<file path="config.mk">
export PLATFORM = ihp-sg13g2
export DESIGN_NAME = mp3_trigger_sequencer
export DESIGN_NICKNAME = d
export VERILOG_FILES = /design/src/rtl/mp3_trigger_sequencer.sv
export SDC_FILE = /design/constraint.sdc
export NUM_CORES = 1
export LEC_CHECK = 0
export BUFFER_PORTS_ARGS = -buffer_cell sg13g2_buf_2
export CAP_MARGIN = 30
export CORE_MARGIN = 20
export CORE_UTILIZATION = 48
export CTS_BUF_LIST = sg13g2_buf_8
export DETAILED_ROUTE_END_ITERATION = 8
export PLACE_DENSITY_LB_ADDON = 0.25
export SLEW_MARGIN = 20
export SYNTH_ARGS = -nofsm -noshare
export SYNTH_HDL_FRONTEND = slang
export SYNTH_SLANG_ARGS = --single-unit
</file>
<file path="constraint.sdc">
create_clock -name clock -period 2.4 [get_ports clock]
set_input_delay 0.12 -clock clock [delete_from_list [all_inputs] [get_ports clock]]
set_output_delay 0.12 -clock clock [all_outputs]
set_load 0.02 [all_outputs]
</file>
<file path="src/rtl/mp3_trigger_sequencer.sv">
// Front end of the MP3 trigger output register: queues play requests, paces
// press/release pulses on a slow tick, and drives the track number it samples.
module mp3_trigger_sequencer #(
    parameter int TICK_DIV    = 1666667,
    parameter int PULSE_TICKS = 3,
    parameter int GAP_TICKS   = 6
) (
    input  logic       clock,
    input  logic       reset_n,
    input  logic       req_valid,
    input  logic [5:0] req_track,
    output logic       req_ready,
    output logic [5:0] number_to_play,
    output logic       enable,
    output logic       busy,
    output logic [7:0] reject_count
);

    localparam int CNT_W  = $clog2(TICK_DIV);
    localparam int TL_MAX = (PULSE_TICKS > GAP_TICKS) ? PULSE_TICKS : GAP_TICKS;
    localparam int TL_W   = $clog2(TL_MAX + 1);

    localparam logic [CNT_W-1:0] TICK_LAST = CNT_W'(TICK_DIV - 1);
    localparam logic [TL_W-1:0]  TL_ONE    = TL_W'(1);
    localparam logic [TL_W-1:0]  TL_PULSE  = TL_W'(PULSE_TICKS);
    localparam logic [TL_W-1:0]  TL_GAP    = TL_W'(GAP_TICKS);

    localparam logic [1:0] S_IDLE  = 2'd0;
    localparam logic [1:0] S_PRESS = 2'd1;
    localparam logic [1:0] S_GAP   = 2'd2;

    logic [CNT_W-1:0] tick_cnt;
    logic [1:0]       state;
    logic [TL_W-1:0]  tick_left;

    logic [4:0] fifo_mem [4];
    logic [1:0] wr_ptr;
    logic [1:0] rd_ptr;
    logic [2:0] fifo_count;
    logic       fifo_empty;

    logic track_legal;
    logic push;
    logic pop;
    logic reject;

    // Tick generator: enable is decoded from the count, so it drops with reset.
    always_ff @(posedge clock or negedge reset_n) begin
        if (!reset_n) begin
            tick_cnt <= '0;
        end else if (tick_cnt == TICK_LAST) begin
            tick_cnt <= '0;
        end else begin
            tick_cnt <= tick_cnt + 1'b1;
        end
    end

    assign enable = (tick_cnt == TICK_LAST);

    // Request handshake: req_valid is a one-cycle strobe, never held. A request
    // is taken only in a cycle where req_ready is high; a legal track is pushed,
    // an illegal one is counted, and anything arriving while full is discarded.
    assign track_legal = (req_track >= 6'd1) && (req_track <= 6'd18);
    assign req_ready   = (fifo_count < 3'd4);
    assign push        = req_valid && req_ready && track_legal;
    assign reject      = req_valid && req_ready && !track_legal;
    assign fifo_empty  = (fifo_count == 3'd0);
    assign pop         = enable && (state == S_IDLE) && !fifo_empty;

    always_ff @(posedge clock) begin
        if (push) begin
            fifo_mem[wr_ptr] <= req_track[4:0];
        end
    end

    always_ff @(posedge clock or negedge reset_n) begin
        if (!reset_n) begin
            wr_ptr     <= '0;
            rd_ptr     <= '0;
            fifo_count <= '0;
        end else begin
            if (push) begin
                wr_ptr <= wr_ptr + 1'b1;
            end
            if (pop) begin
                rd_ptr <= rd_ptr + 1'b1;
            end
            case ({push, pop})
                2'b10:   fifo_count <= fifo_count + 1'b1;
                2'b01:   fifo_count <= fifo_count - 1'b1;
                default: fifo_count <= fifo_count;
            endcase
        end
    end

    always_ff @(posedge clock or negedge reset_n) begin
        if (!reset_n) begin
            reject_count <= '0;
        end else if (reject && (reject_count != 8'hFF)) begin
            reject_count <= reject_count + 1'b1;
        end
    end

    // Pulse sequencer; the IDLE tick after GAP keeps back-to-back tracks apart.
    always_ff @(posedge clock or negedge reset_n) begin
        if (!reset_n) begin
            state          <= S_IDLE;
            tick_left      <= '0;
            number_to_play <= '0;
        end else if (enable) begin
            case (state)
                S_IDLE: begin
                    if (!fifo_empty) begin
                        number_to_play <= {1'b0, fifo_mem[rd_ptr]};
                        tick_left      <= TL_PULSE;
                        state          <= S_PRESS;
                    end
                end
                S_PRESS: begin
                    if (tick_left > TL_ONE) begin
                        tick_left <= tick_left - 1'b1;
                    end else begin
                        number_to_play <= '0;
                        tick_left      <= TL_GAP;
                        state          <= S_GAP;
                    end
                end
                S_GAP: begin
                    if (tick_left > TL_ONE) begin
                        tick_left <= tick_left - 1'b1;
                    end else begin
                        state <= S_IDLE;
                    end
                end
                default: begin
                    state <= S_IDLE;
                end
            endcase
        end
    end

    assign busy = (state != S_IDLE) || !fifo_empty;

endmodule
</file>
# Word-level counts from Yosys, hierarchy flattened
# Memories as Yosys holds them, arrays and structs flattened.
# Index checks and enable logic that the tools add are counted.
[word_totals]
memories = 1
in_bits = 9
elab_cells = 64
ram_bits = 20
ff_bits = 47
[classes]
n_reduce_logical = 19
addsub = 7
n_eq_ne = 10
n_mux = 15
magnitude_cmp = 4
[mem_list]
columns = ["name", "depth", "width", "rd", "rd_clocked_by_memory_dff", "write_ports", "line_no", "source"]
rows = [
  ["fifo_mem", 4, 5, 1, 0, 1, "36", "logic [4:0] fifo_mem [4];"],
]
[ops]
columns = ["operator", "n"]
rows = [
  ["$add 21x1->21 const B", 1],
  ["$eq 21x21->1 const B", 1],
  ["$mux 21", 1],
  ["$mux 6", 2],
  ["$pmux 6 s2", 1],
  ["$reduce_and 4->1", 3],
  ["$mux 3", 3],
  ["$pmux 3 s3", 1],
  ["$add 8x1->8 const B", 1],
  ["$ne 2x2->1 const B", 4],
  ["$ne 8x8->1 const B", 1],
  ["$logic_and 1x1->1", 7],
  ["$ge 6x1->1 const B", 1],
  ["$le 6x5->1 const B", 1],
  ["$mux 2", 3],
  ["$pmux 2 s3", 1],
  ["$pmux 3 s2", 1],
  ["$reduce_bool 2->1", 3],
  ["$sub 3x1->3 const B", 2],
  ["$add 2x1->2 const B", 2],
  ["$eq 2x1->1 const B", 2],
  ["$eq 2x2->1 const B", 2],
  ["$add 3x1->3 const B", 1],
  ["$gt 3x1->1 const B", 1],
  ["other kinds (7)", 9],
]

# Depth between registers and ports, before layout
# Gate-level depths: netlist of the first run.
[logic_depth]
word_depth = 5
ltp_mapped = 7
mapped_depth_nobuf = 6

# Least setup slack after synthesis of the first run
# Ideal clock, no wire load.
[synth_timing]
kind = "flip-flop to flip-flop"
startpoint = "register tick_cnt[5]"
endpoint = "register tick_left[2]"
n_path_buf = 0
stages_incl_launch_ff = 6
t_arrival_ps = 1010
setup_time_ps = 138
synth_period_minus_slack_ps = 1148
slack_ps = 1252
required_ps = 2262
path_cell_list = "dfrbpq_1 -> nand4_1 -> nor2_2 -> nand4_1 -> nand2b_2 -> a221oi_1"
[synth_via]
elab_chain_cells = 2
[synth_rtl]
columns = ["element", "line_no", "source"]
rows = [
  ["start: declaration", "32", "logic [CNT_W-1:0] tick_cnt;"],
  ["start signal: assignment", "54", "tick_cnt <= tick_cnt + 1'b1;"],
  ["$eq 21x21->1", "58", "assign enable = (tick_cnt == TICK_LAST);"],
  ["$reduce_and 4->1 (no source line)", "--", ""],
  ["end signal: assignment", "121", "tick_left <= tick_left - 1'b1;"],
  ["end signal: assignment", "130", "tick_left <= tick_left - 1'b1;"],
  ["end: declaration", "34", "logic [TL_W-1:0] tick_left;"],
]
# Every way passes these cells.
# A chain may end at the register's enable or synchronous reset.

# Worst setup path in the final report of the first run
# Ends and elaborated chain as after synthesis.

==> results of run 1 <==
==> cell usage in the layout (no fill, tap or decap), types with 2 or more instances in the layout <==
cell type / synthesis / final
dfrbpq_1: 66 / 66
nor2_1: 23 / 23
and2_1: 4 / 4
or2_1: 4 / 4
and4_1: 2 / 2
nand2b_1: 15 / 15
nand4_1: 14 / 14
a21o_1: 5 / 5
nor3_2: 4 / 4
nor4_2: 3 / 3
a21oi_1: 8 / 8
buf_8: 0 / 17
xor2_1: 12 / 12
buf_2: 2 / 24
inv_1: 11 / 25
xnor2_1: 15 / 15
nand2_1: 16 / 16
nor2b_1: 2 / 2
tiehi: 1 / 20
nand3_1: 12 / 12
mux4_1: 5 / 5
buf_1: 8 / 12
nor2_2: 3 / 3
a22oi_1: 2 / 2
nor4_1: 3 / 3
nor3_1: 5 / 5
mux2_1: 24 / 24
o21ai_1: 26 / 26
==> cells by family after synthesis <==
logic type                Yosys count  share of synthesized area, %
AOI/OAI and AO/OA                  42                          6.89
and+or+nand+nor                   113                          18.2
xor gates and xnor gates           27                          6.62
DFF                                66                          54.6
other                               2                         0.245
buffers and inverters              24                          2.85
muxes                              29                          10.6
==> layer usage <==
| metal | track usage [%] | part of all wire (%) | vias to the layer above |
|---|---|---|---|
| Metal5 | 0 | 0 | - |
| Metal2 | 14.0 | 55 | 1022 |
| Metal3 | 9.00 | 45 | 14 |
| Metal1 | - | - | 1230 |
| Metal4 | 0 | 0.43 | 0 |
==> worst max-delay path, cell delays in order, from the launching register on <==
cell      delay (ps)
dfrbpq_1         230
nand4_1          230
nor2_2           150
nand4_1          370
nand2b_2         260
a221oi_1         160
==> synthesized netlist by cell type <==
cell	n	share of area, %
nand3_1	12	1.8
and2_1	4	0.61
buf_4	1	0.25
nor3_2	4	1.1
a21o_1	5	1.1
nor2_2	3	0.55
mux4_1	5	3.2
a21oi_1	8	1.2
inv_4	1	0.18
nor3_1	5	0.77
inv_2	1	0.12
o21ai_1	26	4.0
mux2_1	24	7.4
nor4_2	3	1.1
nor2b_1	2	0.31
and4_1	2	0.49
tiehi	1	0.12
xnor2_1	15	3.7
nor2_1	23	2.8
nor4_1	3	0.55
tielo	1	0.12
nand4_1	14	2.6
buf_1	8	0.98
dfrbpq_1	66	55
xor2_1	12	2.9
or2_1	4	0.61
inv_1	11	1.0
nand2b_2	1	0.25
nand2_1	16	2.0
nand2b_1	15	2.3
a22oi_1	2	0.37
nand3b_1	1	0.21
buf_2	2	0.31
or2_2	1	0.18
a221oi_1	1	0.25
==> power breakdown <==
part | internal [µW] | total, µW | switching [µW]
Sequential | 1480 | 1480 | 2.90
Clock | 532 | 846 | 314
Combinational | 11.2 | 39.7 | 28.5
==> cell type report <==
type | instances | area, µm²
clock buffers | 17 | 401
inverters | 13 | 78.0
clock inverters | 14 | 76.2
tie cells | 21 | 152
flip-flops and latches | 66 | 3230
fillers | 619 | 4980
multi-input cells | 211 | 2510
repair buffers | 36 | 305
==> per-stage QoR <==
stage	area [µm²]	total power, µW
2_1_floorplan	6060	1510
3_5_place_dp	6270	1540
3_3_place_gp	6270	1530
6_report	6750	2370
5_1_grt	6750	2440
4_1_cts	6750	2380
==> state kept, by name (all words and copies together) (netlist names) <==
signal	flops
rd_ptr	2
state	2
tick_left	3
wr_ptr	2
reject_count	8
number_to_play	5
fifo_mem	20
fifo_count	3
tick_cnt	21
==> final timing paths <==
path,to,slack (ps),depth (start not counted)
setup / recovery,tick_left[2]$_DFFE_PN0P_,850,5
max in group asynchronous,number_to_play[4]$_DFFE_PN0P_,1750,3
hold / removal,fifo_mem[1][3]$_DFFE_PP_,130,2
setup reg to reg,tick_left[2]$_DFFE_PN0P_,850,5
hold reg to reg,tick_cnt[12]$_DFF_PN0_,290,1
min in group asynchronous,tick_cnt[14]$_DFF_PN0_,140,1
==> results_dict.tcl, run 1 <==
set metrics [dict create \
    grt_pass1_wl_um 14100 \
    cts-root-buf "buf_8" \
    tightestPinTransition_ps 406 \
    required_ps 2490 \
    slew_viol_final 0 \
    hold_start "req_track[3]" \
    grt_pass1_vias 2325 \
    hold_buffers 0 \
    dp.cells 347 \
    drt_first_pass_iters 4 \
    leakagePower_uw 0.346 \
    crit_arrival_ps 1630 \
    area_growth_syn_to_layout_pct 14.0 \
    antenna_found_initial 0 \
    rows 28 \
    post-route-util_pct 57.5 \
    p_per_area_nw_per_um2 351 \
    wire_per_inst_um 22.7 \
    clock.fmax_ghz 0.647 \
    start_util_pct 50.5 \
    r2r_start "tick_cnt[5]$_DFF_PN0_" \
    post-route-period-util_pct 64.4 \
    clock-sinks 66 \
    fin_nets 375 \
    wl_metal3_um 3850 \
    drc_errors 0 \
    cts.reportedPaths.clkPinSlew_ps 30 \
    drv_fanout 1 \
    initialDrtViolationCount 101 \
    yosys_warnings 1 \
    finalCriticalPeriod_ps 1550 \
    grt_remaining_overflow 0 \
    n_antenna_cell 0 \
    rsz0062_at_grt "no" \
    clock_path_buffers 2 \
    skew_ps 7.57 \
    drive_above_1_share_pct 14.6 \
    ys_ff_latch 66 \
    grt_usage_pct 5.61 \
    crit_type "reg -> reg" \
    hold_path.class "in -> reg" \
    cts_tree "done" \
    whs_ps 125 \
    syn_area_um2 5920 \
    via_per_inst 5.99 \
    cts-resized-gates 0 \
    final_hold_viol_count 0 \
    syn_avg_cell_area_um2 19.5 \
    core_area_um2 11700 \
    pre_cts_ws_ps 841 \
    slew_headroom_pct 83.8 \
    grt_max_degree 17 \
    critPathCaptureType "register" \
    fin_ws_ps 854 \
    maxCapViolations 0 \
    crit_fanout 8 \
    io_pins 26 \
    clk_latency_ps 230 \
    failed_checks "max-fanout violations" \
    wl_metal4_um 37 \
    vdd_ir_drop_max_mv 2.40 \
    finalSetupViolCount 0 \
    synthCells 303 \
    die_h_um 151 \
    nWellTaps 0 \
    ant_nets 0 \
    cts-htree-levels 4 \
    wl_metal2_um 4680 \
    ys_seq_area_share_pct 54.6 \
    via_count 2266 \
    start_kind "register" \
    place_congestion 0.508 \
    crit_start "tick_cnt[5]$_DFF_PN0_" \
    die-area_um2 22800 \
    die_w_um 151 \
    routed_wl_um 8570 \
    synth_cell_type_count 35 \
    cts_setup_buffers 0 \
    dp_hpwl_um 6440 \
    cts_made_buffers 17 \
    fin_tns_setup_ps 0 \
    finalNonFillerCells 378 \
    status "finished with violations" \
    numPortBuffers 24 \
]
Note: power is estimated with default switching activity, not from simulation.
==> run 2: changes to the inputs <==
--- a/config.mk
+++ b/config.mk
@@ -5,6 +5,7 @@
 export SDC_FILE = /design/constraint.sdc
 export NUM_CORES = 1
 export LEC_CHECK = 0
+export ABC_AREA = 1
 export BUFFER_PORTS_ARGS = -buffer_cell sg13g2_buf_2
 export CAP_MARGIN = 30
 export CORE_MARGIN = 20
==> constraint.sdc (replaced) <==
create_clock -name clock -period 1.4 [get_ports clock]
set_input_delay 0.07 -clock clock [delete_from_list [all_inputs] [get_ports clock]]
set_output_delay 0.07 -clock clock [all_outputs]
set_load 0.02 [all_outputs]
==> results_dict.tcl, run 2 <==
set metrics [dict create \
    max_stage_delay_ps 190 \
    power_uw 4020 \
    yosysMostFrequentCell "dfrbpq_1" \
    via_count 2544 \
    cts-htree-levels 4 \
    die-area_um2 22200 \
    die_w_um 149 \
    grt_max_degree 17 \
    critical-path-slowest-cell "dfrbpq_2" \
    p_clk_share_pct 36.0 \
    cts_made_buffers 17 \
    synth_commonest_cells "dfrbpq_1, inv_1, nand2_1" \
    largestRegisters "tick_cnt (21), fifo_mem (20), reject_count (8)" \
    crit_fanout 4 \
    initialDrtViolationCount 103 \
    ant_nets 0 \
    failed_checks "max-fanout violations, negative setup slack" \
    ys_ff_latch 66 \
    clk_latency_ps 220 \
    fin_ws_ps -120 \
    status "finished with violations" \
    tightestPinTransition_ps 228 \
    fin_nets 465 \
    antenna_found_initial 0 \
    finalSetupViolCount 5 \
    crit_start "tick_cnt[0]$_DFF_PN0_" \
    dp_hpwl_um 6800 \
    core_area_um2 11500 \
    yosys.area.top_type "dfrbpq_1" \
    slew_headroom_pct 90.9 \
    final_hold_viol_count 0 \
    wire_per_inst_um 19.3 \
    drv_fanout 1 \
    synth_area_leaders "dfrbpq_1, o21ai_1, nand2_1" \
    num-fill-cells 617 \
    hold_path.class "in -> async" \
    start_util_pct 49.6 \
    crit_chain "nand2_2 > nor3_2 > nand4_1 > nor3_2 > nand4_1 > nor3_2 > nand4_1 > nor3_2 > nand2_2 > nand2b_2 > nor2b_2" \
    drt_first_pass_iters 4 \
    whs_ps 70.8 \
    slew_viol_final 0 \
    syn_area_um2 5700 \
    crit_type "reg -> reg" \
    cts-root-buf "buf_8" \
    synthFlopType "dfrbpq_1" \
    rsz0062_at_grt "yes" \
    numPortBuffers 24 \
    hold_buffers 0 \
    vdd_ir_drop_max_mv 6.45 \
    worst_path_dominant_cell_family "simple AND/OR/NAND/NOR gates" \
    clock_path_buffers 2 \
    die_h_um 149 \
    critPathMostFrequentCell "nor3_2" \
    n_antenna_cell 0 \
    regMostFlops "tick_cnt" \
    synth_cell_type_count 28 \
    yosys_warnings 1 \
    start_kind "register" \
    final_cell_mix "inv_1, dfrbpq_1, nand2_1" \
    post-route-period-util_pct 109 \
    via_per_inst 5.44 \
    clock-sinks 66 \
    syn_avg_cell_area_um2 15.9 \
    largest_reg_flops 21 \
    rows 28 \
    post-route-util_pct 60.5 \
    power_frac_comb_pct 1.3 \
    maxCapViolations 0 \
    p_per_area_nw_per_um2 579 \
    grt_remaining_overflow 0 \
    grt_usage_pct 6.05 \
    place_congestion 0.475 \
    clock.fmax_ghz 0.658 \
    leakagePower_uw 0.318 \
    required_ps 1510 \
    critPathBufInv 0 \
    synth_top_area_share_pct 56.8 \
    r2r_start "tick_cnt[0]$_DFF_PN0_" \
    mostFrequentLayoutCell "inv_1" \
    area_growth_syn_to_layout_pct 22.0 \
    finalCriticalPeriod_ps 1520 \
    p_switching_uw 578 \
    netSwitchingFraction_pct 14.4 \
    io_pins 26 \
    pwr-share-seq_pct 62.7 \
    skew_ps 2.34 \
    drive_above_1_share_pct 16.5 \
    ys_seq_area_share_pct 56.8 \
    routed_wl_um 9050 \
    critPathCaptureType "register" \
    grt_pass1_wl_um 14900 \
    cts_tree "done" \
    p_int_uw 3440 \
    synthCells 359 \
    cts.reportedPaths.clkPinSlew_ps 30 \
    nWellTaps 0 \
    grt_pass1_vias 2594 \
    drc_errors 0 \
    crit_arrival_ps 1630 \
]
[run 2: cell count changes after synthesis, sizes merged, moves of 10 or more]
cell	before	now
inv	13	56
nand2	16	58
mux2	24	1
o21ai	26	46
nand2b	16	2
a21oi	8	21
xor2	12	2
[run 2: final timing paths]
kind	end	slack [ps]	cells past startpoint
setup / recovery	tick_cnt[20]$_DFF_PN0_	-120	11
hold / removal	reject_count[1]$_DFFE_PN0P_	70	1
setup reg to reg	tick_cnt[20]$_DFF_PN0_	-120	11
hold reg to reg	fifo_count[0]$_DFFE_PN0P_	290	1
max in group asynchronous	tick_cnt[7]$_DFF_PN0_	880	3
min in group clock	fifo_mem[3][4]$_DFFE_PP_	100	3
[run 2: layout make-up]
class / instances / area, µm² / share of cell area, %
flip-flops and latches: 66 / 3240 / 46.6
inverters: 56 / 316 / 4.54
multi-input cells: 227 / 2140 / 30.8
clock buffers: 17 / 401 / 5.77
clock inverters: 14 / 76.2 / 1.10
repair buffers: 67 / 628 / 9.03
tie cells: 21 / 152 / 2.19
[run 2: what timing repair did]
action / CTS / global route
resized for setup: 7 / 20
cloned: 0 / 0
endpoints found under the setup margin: 9 / 21
setup buffers: 8 / 4
pin swaps: 2 / 5
[run 2: per-stage QoR]
step / area (µm²) / setup WS (ps) / TNS (ps) / cells
after detailed placement: 6310 / -96.9 / -318 / 434
after floorplan: 5840 / -337 / -1070 / 378
after CTS: 6870 / -100 / -291 / 471
final: 6950 / -120 / -305 / 468
after global placement: 6310 / -32.7 / -118 / 434
after global routing: 6950 / -259 / -1190 / 468
[run 2: metal layers]
metal   up-vias  wire length [µm]  global-route usage, %
Metal1     1412                 -                      -
Metal2     1085              4930                   15.2
Metal3       47              3880                   9.68
Metal4        0               240                      0
Metal5        -                 0                      0
[run 2: logic make-up (layout without fill, tap and decap cells)]
family | Yosys count | count (layout) | synth area share, %
other cells | 2 | 21 | 0.255
flops | 66 | 66 | 56.8
compound gates | 72 | 72 | 11.8
buf+inv | 64 | 154 | 6.37
mux | 1 | 1 | 0.319
simple gates | 139 | 139 | 20.7
xor+xnor | 15 | 15 | 3.82
[run 2: power groups by stage]
stage	Clock [µW]	Sequential, µW	Combinational, µW
after global placement	0	2540	52.1
final	1450	2520	53.3
after global routing	1550	2520	60.8
after CTS	1480	2520	53.1
after detailed placement	0	2540	53.0
after floorplan	0	2540	18.5
==> run 3: changes to the inputs <==
--- a/config.mk
+++ b/config.mk
@@ -8,7 +8,6 @@
 export ABC_AREA = 1
 export BUFFER_PORTS_ARGS = -buffer_cell sg13g2_buf_2
 export CAP_MARGIN = 30
-export CORE_MARGIN = 20
 export CORE_UTILIZATION = 48
 export CTS_BUF_LIST = sg13g2_buf_8
 export DETAILED_ROUTE_END_ITERATION = 8
==> results_dict.tcl, run 3 (synthesized netlist as in run 2, its figures left out) <==
set metrics [dict create \
    status "finished with violations" \
    failed_checks "max-fanout violations, negative setup slack" \
    core_area_um2 11500 \
    initialDrtViolationCount 111 \
    post-route-util_pct 61.1 \
    crit_arrival_ps 1610 \
    cts-root-buf "buf_8" \
    cts_tree "done" \
    grt_pass1_vias 2657 \
    hold_path.class "in -> async" \
    finalCriticalPeriod_ps 1500 \
    slew_viol_final 0 \
    critPathCaptureType "register" \
    antenna_found_initial 0 \
    netSwitchingFraction_pct 14.5 \
    num-fill-cells 587 \
    clock.fmax_ghz 0.667 \
    maxCapViolations 0 \
    p_per_area_nw_per_um2 574 \
    post-route-period-util_pct 107 \
    clock_path_buffers 2 \
    skew_ps 5.47 \
    final_cell_mix "inv_1, dfrbpq_1, nand2_1" \
    p_switching_uw 583 \
    clock-sinks 66 \
    wl_metal2_um 5000 \
    required_ps 1510 \
    regMostFlops "tick_cnt" \
    finalSetupViolCount 4 \
    start_util_pct 49.6 \
    grt_max_degree 17 \
    largest_reg_flops 21 \
    vdd_ir_drop_max_mv 4.70 \
    fin_nets 476 \
    wl_metal4_um 88 \
    drt_first_pass_iters 4 \
    cts_made_buffers 17 \
    dp_hpwl_um 6760 \
    drv_fanout 1 \
    rsz0062_at_grt "yes" \
    place_congestion 0.465 \
    slew_headroom_pct 90.9 \
    power_uw 4030 \
    pwr-share-seq_pct 62.6 \
    tightestPinTransition_ps 227 \
    via_per_inst 5.36 \
    cts-htree-levels 4 \
    wl_metal3_um 3960 \
    die_h_um 144 \
    start_kind "register" \
    n_antenna_cell 0 \
    wire_per_inst_um 18.9 \
    drive_above_1_share_pct 16.7 \
    drc_errors 0 \
    via_count 2569 \
    grt_remaining_overflow 0 \
    largestRegisters "tick_cnt (21), fifo_mem (20), reject_count (8)" \
    area_growth_syn_to_layout_pct 23.2 \
    p_clk_share_pct 36.1 \
    hold_buffers 0 \
    final_hold_viol_count 0 \
    mostFrequentLayoutCell "inv_1" \
    fin_ws_ps -100 \
    pre_cts_ws_ps -84.8 \
    nWellTaps 0 \
    p_int_uw 3440 \
    die_w_um 144 \
    grt_pass1_wl_um 15200 \
    leakagePower_uw 0.321 \
    cts.reportedPaths.clkPinSlew_ps 30 \
    ant_nets 0 \
    power_frac_comb_pct 1.3 \
    clk_latency_ps 230 \
    routed_wl_um 9040 \
    rows 28 \
    io_pins 26 \
    crit_type "reg -> reg" \
    numPortBuffers 24 \
    grt_usage_pct 6.55 \
    crit_fanout 4 \
    die-area_um2 20700 \
]
==> run 3: cell types whose count changed in the layout (fill, tap and decap cells not counted), sizes merged <==
cell,previous run,this run
buf,84,95
==> run 3: through the flow <==
| step | hold WS (ps) | area [µm²] | setup TNS (ps) | cells |
|---|---|---|---|---|
| 2_1_floorplan | 167 | 5840 | -1070 | 378 |
| 3_3_place_gp | 276 | 6310 | -136 | 433 |
| 3_5_place_dp | 282 | 6310 | -285 | 433 |
| 4_1_cts | 73.6 | 6910 | -164 | 477 |
| 5_1_grt | 65.7 | 7020 | -1230 | 479 |
| 6_report | 75.1 | 7020 | -258 | 479 |
==> run 3: path summary, 6_finish.rpt <==
check | from | end | slack (ps) | cells after the start
max | tick_cnt[0]$_DFF_PN0_ | tick_cnt[20]$_DFF_PN0_ | -100 | 11
min | reset_n | tick_cnt[12]$_DFF_PN0_ | 80 | 1
max reg2reg | tick_cnt[0]$_DFF_PN0_ | tick_cnt[20]$_DFF_PN0_ | -100 | 11
min reg2reg | tick_cnt[8]$_DFF_PN0_ | tick_cnt[8]$_DFF_PN0_ | 290 | 2
max in group asynchronous | reset_n | number_to_play[2]$_DFFE_PN0P_ | 880 | 3
min in group clock | req_track[1] | fifo_mem[0][1]$_DFFE_PP_ | 90 | 3
==> run 3: worst max-delay path: stages, from the launching register on <==
cell and delay, ps:
dfrbpq_2 190, nand2_2 60, nor3_2 80, nand4_1 140, nor3_2 110, nand4_1 160
nor3_2 120, nand4_1 160, nor3_2 170, nand2_2 80, nand2b_2 30, nor2b_2 90
==> run 3: power groups by stage <==
| stage | sequential (µW) | combinational (µW) | clock [µW] |
|---|---|---|---|
| floorplan | 2540 | 18.5 | 0 |
| global placement | 2540 | 52.5 | 0 |
| detailed placement | 2540 | 53.1 | 0 |
| CTS | 2520 | 53.4 | 1480 |
| global route | 2520 | 61.4 | 1570 |
| finish | 2520 | 53.7 | 1450 |
==> run 3: what timing repair did <==
action,4_1_cts,5_1_grt
setup buffers,13,7
resized for setup,9,20
endpoints found under the setup margin,10,19
pin swaps,0,8
==> run 3: layout make-up <==
type / count / area [µm²] / share of cell area [%]
Timing Repair Buffer: 78 / 688 / 9.80
Clock buffer: 17 / 401 / 5.72
Tie cell: 21 / 152 / 2.17
Clock inverter: 14 / 76.2 / 1.09
Inverter: 56 / 319 / 4.55
Sequential cell: 66 / 3240 / 46.2
Multi-Input combinational cell: 227 / 2140 / 30.5
==> run 3: metal layers <==
layer / global-route usage, % / part of all wire [%] / up-vias
Metal5: 0 / 0 / -
Metal4: 0 / 0.97 / 0
Metal3: 10.6 / 44 / 22
Metal2: 16.3 / 55 / 1120
Metal1: - / - / 1427
